$ cat config.mk
export PLATFORM = asap7
export DESIGN_NAME = mux_arbiter
export DESIGN_NICKNAME = d
export VERILOG_FILES = /design/src/rtl/mux_arb_pkg.sv /design/src/rtl/mux_arb_hold_cnt.sv /design/src/rtl/mux_arbiter.sv
export SDC_FILE = /design/constraint.sdc
export NUM_CORES = 1
export LEC_CHECK = 0
export BUFFER_PORTS_ARGS = -buffer_cell BUFx2_ASAP7_75t_R
export CELL_PAD_IN_SITES_DETAIL_PLACEMENT = 0
export CELL_PAD_IN_SITES_GLOBAL_PLACEMENT = 1
export CORE_MARGIN = 1
export CORE_UTILIZATION = 40
export CORNER = TC
export DETAILED_ROUTE_END_ITERATION = 8
export PLACE_DENSITY = 0.79
export SLEW_MARGIN = 30
export SYNTH_ARGS = -nofsm -noshare
export SYNTH_HDL_FRONTEND = slang
export SYNTH_SLANG_ARGS = --single-unit
$ cat constraint.sdc
# times in ps, capacitances in fF
create_clock -name clk -period 210 [get_ports clk]
set_input_delay 21 -clock clk [delete_from_list [all_inputs] [get_ports clk]]
set_output_delay 21 -clock clk [all_outputs]
set_load 10 [all_outputs]
$ cat src/rtl/mux_arb_pkg.sv
// Shared constants for the two-requester mux arbiter: state encoding and
// default hold-limit sizing.
package mux_arb_pkg;

  localparam logic [1:0] ST_IDLE = 2'b00;
  localparam logic [1:0] ST_OWN0 = 2'b01;
  localparam logic [1:0] ST_OWN1 = 2'b10;

  localparam int DEF_HOLD_MAX = 8;
  localparam int DEF_CNT_W    = 4;

  function automatic logic is_own(input logic [1:0] st);
    return (st == ST_OWN0) || (st == ST_OWN1);
  endfunction

endpackage

$ cat src/rtl/mux_arb_hold_cnt.sv
// Hold counter for the current grant owner: clears on entry, counts up while
// the owner keeps the grant, saturates and flags terminal count at HOLD_MAX-1.
module mux_arb_hold_cnt
  import mux_arb_pkg::*;
#(
  parameter int HOLD_MAX = DEF_HOLD_MAX,
  parameter int CNT_W    = DEF_CNT_W
) (
  input  logic             clk,
  input  logic             rst,
  input  logic             clr,
  input  logic             inc,
  output logic [CNT_W-1:0] cnt,
  output logic             tc
);

  localparam logic [CNT_W-1:0] TC_VAL = CNT_W'(HOLD_MAX - 1);

  logic [CNT_W-1:0] cnt_q;
  logic [CNT_W-1:0] cnt_d;

  always_comb begin
    cnt_d = cnt_q;
    if (clr) begin
      cnt_d = '0;
    end else if (inc && (cnt_q != TC_VAL)) begin
      cnt_d = cnt_q + 1'b1;
    end
  end

  always_ff @(posedge clk or posedge rst) begin
    if (rst) begin
      cnt_q <= '0;
    end else begin
      cnt_q <= cnt_d;
    end
  end

  assign cnt = cnt_q;
  assign tc  = (cnt_q == TC_VAL);

endmodule

$ cat src/rtl/mux_arbiter.sv
// Round-robin arbiter owning the select line of a shared two-input mux;
// one-hot registered grants with a hold limit against monopolisation.
//
//   state | meaning
//   IDLE  | no grant; sel keeps its last value
//   OWN0  | requester 0 granted, sel=0
//   OWN1  | requester 1 granted, sel=1
module mux_arbiter
  import mux_arb_pkg::*;
#(
  parameter int HOLD_MAX = DEF_HOLD_MAX,
  parameter int CNT_W    = DEF_CNT_W
) (
  input  logic clk,
  input  logic rst,
  input  logic req0,
  input  logic req1,
  output logic gnt0,
  output logic gnt1,
  output logic sel,
  output logic busy
);

  logic [1:0]       state_q;
  logic [1:0]       state_d;
  logic             last_q;
  logic             last_d;
  logic             sel_q;
  logic             sel_d;
  logic             entering;
  logic             cnt_inc;
  logic             hold_tc;
  logic [CNT_W-1:0] hold_cnt;

  always_comb begin
    state_d = state_q;
    case (state_q)
      ST_IDLE: begin
        if (req0 && req1) begin
          state_d = last_q ? ST_OWN0 : ST_OWN1;
        end else if (req0) begin
          state_d = ST_OWN0;
        end else if (req1) begin
          state_d = ST_OWN1;
        end
      end
      // Release wins over preemption when both apply in the same cycle.
      ST_OWN0: begin
        if (!req0) begin
          state_d = req1 ? ST_OWN1 : ST_IDLE;
        end else if (hold_tc && req1) begin
          state_d = ST_OWN1;
        end
      end
      ST_OWN1: begin
        if (!req1) begin
          state_d = req0 ? ST_OWN0 : ST_IDLE;
        end else if (hold_tc && req0) begin
          state_d = ST_OWN0;
        end
      end
      default: state_d = ST_IDLE;
    endcase
  end

  always_comb begin
    entering = is_own(state_d) && (state_d != state_q);
    cnt_inc  = is_own(state_q) && (state_d == state_q);
    last_d   = last_q;
    sel_d    = sel_q;
    if (entering) begin
      last_d = (state_d == ST_OWN1);
      sel_d  = (state_d == ST_OWN1);
    end
  end

  mux_arb_hold_cnt #(
    .HOLD_MAX (HOLD_MAX),
    .CNT_W    (CNT_W)
  ) u_hold_cnt (
    .clk (clk),
    .rst (rst),
    .clr (entering),
    .inc (cnt_inc),
    .cnt (hold_cnt),
    .tc  (hold_tc)
  );

  // last resets to 1 so requester 0 wins the first tie.
  always_ff @(posedge clk or posedge rst) begin
    if (rst) begin
      state_q <= ST_IDLE;
      last_q  <= 1'b1;
      sel_q   <= 1'b0;
    end else begin
      state_q <= state_d;
      last_q  <= last_d;
      sel_q   <= sel_d;
    end
  end

  assign gnt0 = (state_q == ST_OWN0);
  assign gnt1 = (state_q == ST_OWN1);
  assign busy = (state_q != ST_IDLE);
  assign sel  = sel_q;

  logic unused_cnt;
  assign unused_cnt = ^hold_cnt;

endmodule

==> metrics.yaml, run 1 <==
grt_pass1_wl_um: 245
status: "finished, violations left"
totalWireLength_um: 143
grt_remaining_overflow: 0
grt_setup_unrepaired: "yes"
vias: 652
cp-end-kind: "flop"
clock_path_buffers: 2
crit_chain: "BUFx3 -> OR5x1 -> AO21x1 -> OA211x2"
yosysTopAreaCell: "DFFASRHQNx1"
cellInternalPower_mw: 0.0846
clkTransAtPathRegs_ps: 16
m2Wirelength_um: 54
die_y_um: 6.51
leakage_nw: 7.99
dr_wl_m3_um: 72
required_ps: 243
ios: 8
violations: "setup timing"
drc: 0
setup_viol: 1
area_delta_synth_final_pct: 34.7
ant_nets: 0
peakVddDrop_uv: 4120
final_net_count: 92
power.share.combinational: 0.476
critical-path-top-delay-family: "flip-flops"
r2r-start: "state_q[0]"
slowest_delay_ps: 72
slew_headroom: 0.778
drtIter0Drc: 14
grt_start_max_net_pins: 9
ff2ff_setup_slack_ps: -1
critPathSlowestCell: "DFFASRHQNx1"
yosysMostFrequentCell: "INVx1"
reg2regPathDepth: 4
syn_area_um2: 8.15
path_class: "flop to flop"
syn_inst: 64
period_share: 1.01
seqPwrFrac: 0.321
busiest_layer: "M2"
ys_seq_area_frac: 0.372
synth_flop_cell: "DFFASRHQNx1"
hold_viol: 0
netSwitchingFraction: 0.411
synth_area_leaders: "DFFASRHQNx1, AND2x2, INVx1"
drive_above_1_share: 0.419
cp.arrival_ps: 244
cts-root-buf: "BUFx2"
ctsHtreeMaxLevel: 1
ys_warn_count: 1
routed-wl-m4_um: 9
initial_core_util: 0.421
totalNegativeSetupSlack_ps: -1.45
clock-sinks: 8
seq_area_um2: 3.03
place_congestion: 0.462
use_m4: 0.0100
viasPerCell: 5.53
p_sw_mw: 0.0591
maxCapViolations: 0
hp-class: "input port to asynchronous set/reset pin"
cts_tree: "built"
finClkSkew_ps: 2.14
fmax_ghz: 4.73
wire_per_inst_um: 1.21
dp_hpwl_um: 111
crit_fanout: 3
drv_slew: 0
insertion_delay_ps: 37
fin_util: 0.567
nFillCells: 111
m3_usage: 0.0866
multiInputGateArea_um2: 4.39
grt_pass1_vias: 605
std_cell_rows: 16
pre_cts_slack_ps: -3.84
avgSynthCellArea_um2: 0.127
core-area_um2: 19.4
power_density_nw_per_um2: 13100
worst-path-buf-inv: 1
async_reset_ff_frac: 1.00
die_x_um: 6.51
setup_slack_ps: -1.45
synthTopCellsByCount: "INVx1, DFFASRHQNx1, AND2x2"
dr.pass1.iters: 2
io_buffers: 7
pwr-share-clk: 0.202
ys_types: 23
grtUsagem2: 0.101
antenna_cells: 0
grt_usage: 0.0464
fin_crit_ps: 211
worst_slew_pin_slew_ps: 70.9
cp-start-kind: "flop"
cts_buffers: 3
ys_ff_latch: 8
dieArea_um2: 42.4
synth_top_cell_area_share: 0.372
worstReg2RegEnd: "state_q[0]"
[how the worst max path moves through the flow]
stage | startpoint | end | slack, ps | cells after the start
finish | state_q[0] | state_q[0] | -1 | 4
global route | state_q[0] | state_q[0] | -5 | 4
CTS | state_q[0] | sel | -0.7 | 4
detailed placement | state_q[0] | sel | -4 | 4
global placement | state_q[0] | last_q | -3 | 4
floorplan | state_q[1] | state_q[0] | 6 | 5
[sequential cells by signal, summed over array words and instances (netlist names)]
name / count
sel: 1
last_q: 1
u_hold_cnt.cnt: 4
state_q: 2
[tightest hold or removal path: cells and delay by family]
kind	cells	cell delay, ps
buffers and inverters	3	62
[cell type report]
type,count,area share
Timing Repair Buffer,14,0.137
Clock buffer,3,0.0199
Multi-Input combinational cell,41,0.400
Inverter,12,0.0505
Sequential cell,8,0.276
Tie cell,8,0.0319
Tap cell,32,0.0850
[power by group through the flow]
stage,sequential (mW),combinational (mW),clock [mW]
final,0.0462,0.0685,0.0291
after global placement,0.0472,0.0584,0
after detailed placement,0.0474,0.0582,0
after CTS,0.0460,0.0629,0.0303
after global routing,0.0467,0.0712,0.0320
after floorplan,0.0453,0.0505,0
[per-stage QoR]
step | hold WS (ps) | power (mW) | cells | instance area (µm²)
finish | 13.3 | 0.144 | 118 | 11.0
global route | 14.8 | 0.150 | 118 | 11.0
CTS | 13.1 | 0.139 | 117 | 10.6
detailed placement | 39.6 | 0.106 | 112 | 10.1
global placement | 39.0 | 0.106 | 112 | 10.1
floorplan | 17.2 | 0.0958 | 71 | 8.46
[layout by cell type (no fill, tap or decap), types with 2 or more instances in the layout]
cell | netlist | routed
INVx1 | 12 | 10
BUFx2 | 0 | 8
DFFASRHQNx1 | 8 | 8
TIEHIx1 | 1 | 8
AND2x2 | 7 | 6
BUFx3 | 1 | 5
NAND2x1 | 4 | 4
OA21x2 | 4 | 4
AO21x1 | 5 | 4
OAI21x1 | 3 | 3
BUFx6f | 1 | 3
INVx2 | 0 | 2
NOR2x1 | 2 | 2
OAI22x1 | 2 | 2
NOR3x1 | 2 | 2
AND3x1 | 2 | 2
OA211x2 | 2 | 2
[layer usage]
layer	vias to the layer above	share of wire
M5	0	0.049
M6	0	0
M4	10	0.063
M1	250	-
M2	360	0.38
M7	-	0
M3	32	0.50
[cell families (layout without fill, tap and decap cells)]
logic type,Yosys count,count (layout),synth area share
AND/OR/NAND/NOR,21,21,0.256
other,1,8,0.00537
AO/OA/AOI/OAI,20,20,0.274
flip-flops,8,8,0.372
buffers and inverters,14,29,0.0930
[repair_timing]
item	CTS	global route
hold endpoints to repair	7	0
setup endpoints to repair	7	10
pin swaps	4	4
cloned	0	0
resized for setup	8	6
hold buffers	1	0
setup buffers	1	1
No activity file was read; power rests on OpenSTA's default activity.
==> inputs of run 2 (changes only) <==
Settings changed: ABC_AREA set to 1, PLACE_DENSITY 0.79 to 0.76.
==> run 2 against run 1 <==
Net effect:
- the run still ends with setup timing unresolved
- first-iteration DRC count shrank 100%
- register-to-register slack worse by 64 ps
- sequential share of layout area down 11 points
- fmax down 23%
- final cell count up 56%
- area after synthesis rose by 51%
- utilization grew 5.1 points
- critical path depth up 6
- count of clock-buffer cells in the layout unchanged
- global-route usage up 0.66 points
- total power rose to 4.3 times the previous value
- critical path type unchanged
==> metrics.yaml, run 2 <==
crit_chain: "NAND2x2 -> BUFx3 -> BUFx6f -> AOI21x1 -> AOI21x1 -> NAND2x2 -> OAI21x1 -> NAND3x1 -> NAND2x2 -> OAI21x1"
power_density_nw_per_um2: 33300
clkTransAtPathRegs_ps: 15
ys_warn_count: 1
drive_above_1_share: 0.486
dp_hpwl_um: 193
fin_crit_ps: 276
final_common_cell: "BUFx3"
status: "finished, violations left"
violations: "setup timing"
p_total_mw: 0.611
peakVddDrop_uv: 18200
cts-root-buf: "BUFx2"
antenna_cells: 0
grt_pass1_wl_um: 401
synthTopCellsByCount: "INVx1, OAI21x1, AOI21x1"
fmax_ghz: 3.63
required_ps: 229
insertion_delay_ps: 37
avgSynthCellArea_um2: 0.131
syn_inst: 94
drv_slew: 0
grt_pass1_vias: 938
cts_tree: "built"
io_buffers: 7
worstReg2RegEnd: "u_hold_cnt.cnt[1]"
cts_buffers: 3
numPlacedInstances: 174
syn_area_um2: 12.3
core-area_um2: 29.7
pre_cts_slack_ps: -70.7
clock-sinks: 8
synth_top_cell_area_share: 0.247
fin_cells: 184
cp-start-kind: "flop"
ctsHtreeMaxLevel: 1
grt_usage: 0.0530
ys_ff_latch: 8
ff2ff_setup_slack_ps: -66
ios: 8
ant_nets: 0
dr.pass1.iters: 1
std_cell_rows: 20
hold_viol: 0
drc: 0
worst_path_most_repeated_cell: "NAND2x2"
drtIter0Drc: 0
synth_area_leaders: "DFFASRHQNx1, OAI21x1, AOI21x1"
grt_setup_unrepaired: "yes"
die_x_um: 7.54
area_delta_synth_final_pct: 49.6
vias: 944
leakage_nw: 15.4
ys_types: 19
nFillCells: 170
ys_seq_area_frac: 0.247
die_y_um: 7.54
slew_headroom: 0.776
path_class: "flop to flop"
initial_core_util: 0.413
hp-class: "input port to asynchronous set/reset pin"
worst_slew_pin_slew_ps: 71.6
dieArea_um2: 56.8
viasPerCell: 5.13
clock_path_buffers: 2
reg2regPathDepth: 10
yosysTopAreaCell: "DFFASRHQNx1"
setup_viol: 10
maxCapViolations: 0
wire_per_inst_um: 1.23
final_cell_mix: "BUFx3, INVx1, OAI21x1"
final_net_count: 150
totalWireLength_um: 227
async_reset_ff_frac: 1.00
totalNegativeSetupSlack_ps: -460
r2r-start: "state_q[0]"
synth_flop_cell: "DFFASRHQNx1"
critPathSlowestCell: "DFFASRHQNx1"
cp-end-kind: "flop"
yosysMostFrequentCell: "INVx1"
cp.arrival_ps: 295
crit_fanout: 4
grt_start_max_net_pins: 9
grt_remaining_overflow: 0
placed_area_um2: 16.4
finClkSkew_ps: 1.81
fin_area_um2: 18.4
setup_slack_ps: -65.7
period_share: 1.31
slowest_delay_ps: 79
largest_reg_flops: 4
place_congestion: 0.493
## run 2: changes by cell type in the layout (fill, tap and decap cells not counted), moves of 4 or more
cell and change:
INVx1 +4, NOR2x1 +5, BUFx3 +24, OAI21x1 +10
NAND3x1 +5, OA21x2 -4, AND2x2 -6, NOR2x2 +7
NAND2x2 +4, AOI21x1 +11, AO21x1 -4, BUFx6f +4
## run 2: cell families (layout without fill, tap and decap cells)
group,after synthesis,after routing,synth area share
simple gates,33,33,0.335
buf+inv,24,67,0.132
xor+xnor,2,2,0.0261
flops,8,8,0.247
compound gates,26,26,0.257
other cells,1,8,0.00356
## run 2: critical path, delay by kind of cell (launching register included)
family,cells,cell delay (ps)
buffers and inverters,2,42
DFF,1,79
AOI/OAI and AO/OA,4,56
and+or+nand+nor,4,78
## run 2: worst max path at each step
stage	cells after the start	startpoint	to
floorplan	10	state_q[1]	last_q
finish	10	state_q[0]	u_hold_cnt.cnt[1]
global route	10	state_q[0]	u_hold_cnt.cnt[1]
detailed placement	9	state_q[0]	sel
CTS	9	state_q[0]	sel
global placement	9	state_q[0]	sel
## run 2: power breakdown
group	total [mW]	leakage (nW)	switching [mW]	internal, mW
Sequential	0.0770	1.28	0.0162	0.0608
Clock	0.0294	0.205	0.0148	0.0146
Combinational	0.505	13.9	0.278	0.227
## run 2: layer usage
metal	wire (µm)	GRT usage
M7	0	0
M6	0	0
M5	5	0.0154
M4	13	0.0108
M3	127	0.112
M2	81	0.118
## run 2: metrics by stage
step | util | hold slack (ps)
after floorplan | - | 17.2
after global placement | 0.550 | 38.1
after detailed placement | 0.550 | 39.5
after CTS | 0.593 | 13.3
after global routing | 0.618 | 14.4
final | 0.618 | 13.1
## run 2: repair_timing
item / in CTS / in global routing
hold buffers: 1 / 0
setup endpoints to repair: 10 / 10
pin swaps: 12 / 7
setup buffers: 3 / 4
gates resized for setup: 15 / 5
endpoints found under the hold margin: 7 / 0
## run 2: cell type report
type,instances,area [µm²],share of cell area
Timing Repair Buffer,44,4.71,0.256
Tie cell,8,0.350,0.0190
Multi-Input combinational cell,61,7.89,0.429
Clock buffer,3,0.219,0.0119
Inverter,20,1.01,0.0548
Sequential cell,8,3.03,0.165
Tap cell,40,1.17,0.0635
==> inputs of run 3 (changes only) <==
Settings changed: HOLD_SLACK_MARGIN set to 2.0, SKIP_LAST_GASP set to 1.
==> run 3 against run 2 <==
Net effect:
- the run still ends with setup timing unresolved
- cell area shrank 1.3%
- sequential cell count is the same
- routed wire length shrank 2.6%
- sequential share of layout area grew 0.23 points
- fmax grew 0.34%
- non-clock buffer count is the same
- register-to-register slack is essentially flat
- die area is the same
- largest cell class unchanged
- largest power group unchanged
- highest routed layer unchanged
==> metrics.yaml, run 3 (synthesis results as in run 2) <==
area_delta_synth_final_pct: 47.6
p_sw_mw: 0.307
die_y_um: 7.54
fin_crit_ps: 275
grt_start_max_net_pins: 9
grt_usage: 0.0531
cts-root-buf: "BUFx2"
die_x_um: 7.54
cellInternalPower_mw: 0.300
largest_reg_flops: 4
dr.pass1.iters: 1
hp-class: "input port to asynchronous set/reset pin"
io_buffers: 7
required_ps: 229
viasPerCell: 5.01
top_layer: "M5"
clkTransAtPathRegs_ps: 15
totalNegativeSetupSlack_ps: -456
period_share: 1.31
seqPwrFrac: 0.127
clock-sinks: 8
cp-start-kind: "flop"
drc: 0
slew_headroom: 0.776
status: "finished, violations left"
final_cell_mix: "BUFx3, INVx1, OAI21x1"
crit_fanout: 4
setup_slack_ps: -64.8
grt_setup_unrepaired: "yes"
power_density_nw_per_um2: 33500
totalWireLength_um: 221
fin_area_um2: 18.1
ios: 8
pre_cts_slack_ps: -70.7
ant_nets: 0
path_class: "flop to flop"
cts_buffers: 3
std_cell_rows: 20
grt_pass1_wl_um: 401
initial_core_util: 0.413
final_net_count: 150
pwr-share-clk: 0.049
grt_pass1_vias: 940
p_total_mw: 0.607
fmax_ghz: 3.64
hold_viol: 0
m2Wirelength_um: 82
clock_path_buffers: 2
routed-wl-m4_um: 12
ctsHtreeMaxLevel: 1
cts_tree: "built"
setup_viol: 10
vias: 921
dieArea_um2: 56.8
peakVddDrop_uv: 18100
worst_slew_pin_slew_ps: 71.6
drtIter0Drc: 0
violations: "setup timing"
cp.arrival_ps: 294
leakage_nw: 15.2
final_common_cell: "BUFx3"
drv_slew: 0
grt_remaining_overflow: 0
dp_hpwl_um: 193
cp-end-kind: "flop"
dr_wl_m3_um: 120
netSwitchingFraction: 0.505
power.share.combinational: 0.824
place_congestion: 0.493
insertion_delay_ps: 37
maxCapViolations: 0
drive_above_1_share: 0.472
antenna_cells: 0
finClkSkew_ps: 1.73
placed_area_um2: 16.4
core-area_um2: 29.7
wire_per_inst_um: 1.20
run 3: cell count changes in the layout (fill, tap and decap cells not counted):
| cell | before | now |
|---|---|---|
| AND3x1 | 0 | 1 |
| AND3x4 | 1 | 0 |
| NOR3x1 | 2 | 3 |
| NOR3x2 | 1 | 0 |
run 3: layout make-up:
cell class / instances / area [µm²]
fillers: 171 / 11.6
multi-input cells: 61 / 7.64
repair buffers: 44 / 4.71
flip-flops and latches: 8 / 3.03
well taps: 40 / 1.17
inverters: 20 / 1.01
tie cells: 8 / 0.350
clock buffers: 3 / 0.219
run 3: final timing paths:
path | startpoint | endpoint | slack, ps | depth (start not counted)
setup / recovery | state_q[0] | u_hold_cnt.cnt[1] | -65 | 10
hold / removal | rst | state_q[0] | 13 | 3
setup reg to reg | state_q[0] | u_hold_cnt.cnt[1] | -65 | 10
hold reg to reg | sel | sel | 58 | 1
max in group asynchronous | rst | last_q | 156 | 3
min in group clk | req1 | state_q[0] | 48 | 5
run 3: repair_timing:
action | in CTS | in global routing
setup endpoints to repair | 10 | 10
gates resized for setup | 15 | 3
hold buffers | 1 | 0
setup buffers | 3 | 4
hold endpoints to repair | 7 | 0
pin swaps | 11 | 3
run 3: power groups by stage:
stage | logic [mW] | clock network, mW | registers (mW)
2_1_floorplan | 0.328 | 0 | 0.0745
3_3_place_gp | 0.421 | 0 | 0.0776
3_5_place_dp | 0.424 | 0 | 0.0780
4_1_cts | 0.477 | 0.0301 | 0.0773
5_1_grt | 0.521 | 0.0317 | 0.0783
6_report | 0.500 | 0.0294 | 0.0771
run 3: per-layer routing:
layer  global-route usage  vias up
M5                 0.0154        0
M3                  0.113       27
M2                  0.118      498
M7                      0        -
M4                 0.0108       11
M1                      -      385
M6                      0        0
run 3: per-stage QoR:
stage                      util  hold slack [ps]  cells
after global routing      0.609             14.4    184
after CTS                 0.593             13.3    181
after detailed placement  0.550             39.5    174
after floorplan               -             17.2    101
final                     0.609             13.2    184
after global placement    0.550             38.1    174
run 3: critical path, stage by stage, from the launching register on:
cell,delay (ps)
DFFASRHQNx1,79
NAND2x2,22
BUFx3,24
BUFx6f,17
AOI21x1,14
AOI21x1,15
NAND2x2,16
OAI21x1,13
NAND3x1,22
NAND2x2,17
OAI21x1,15
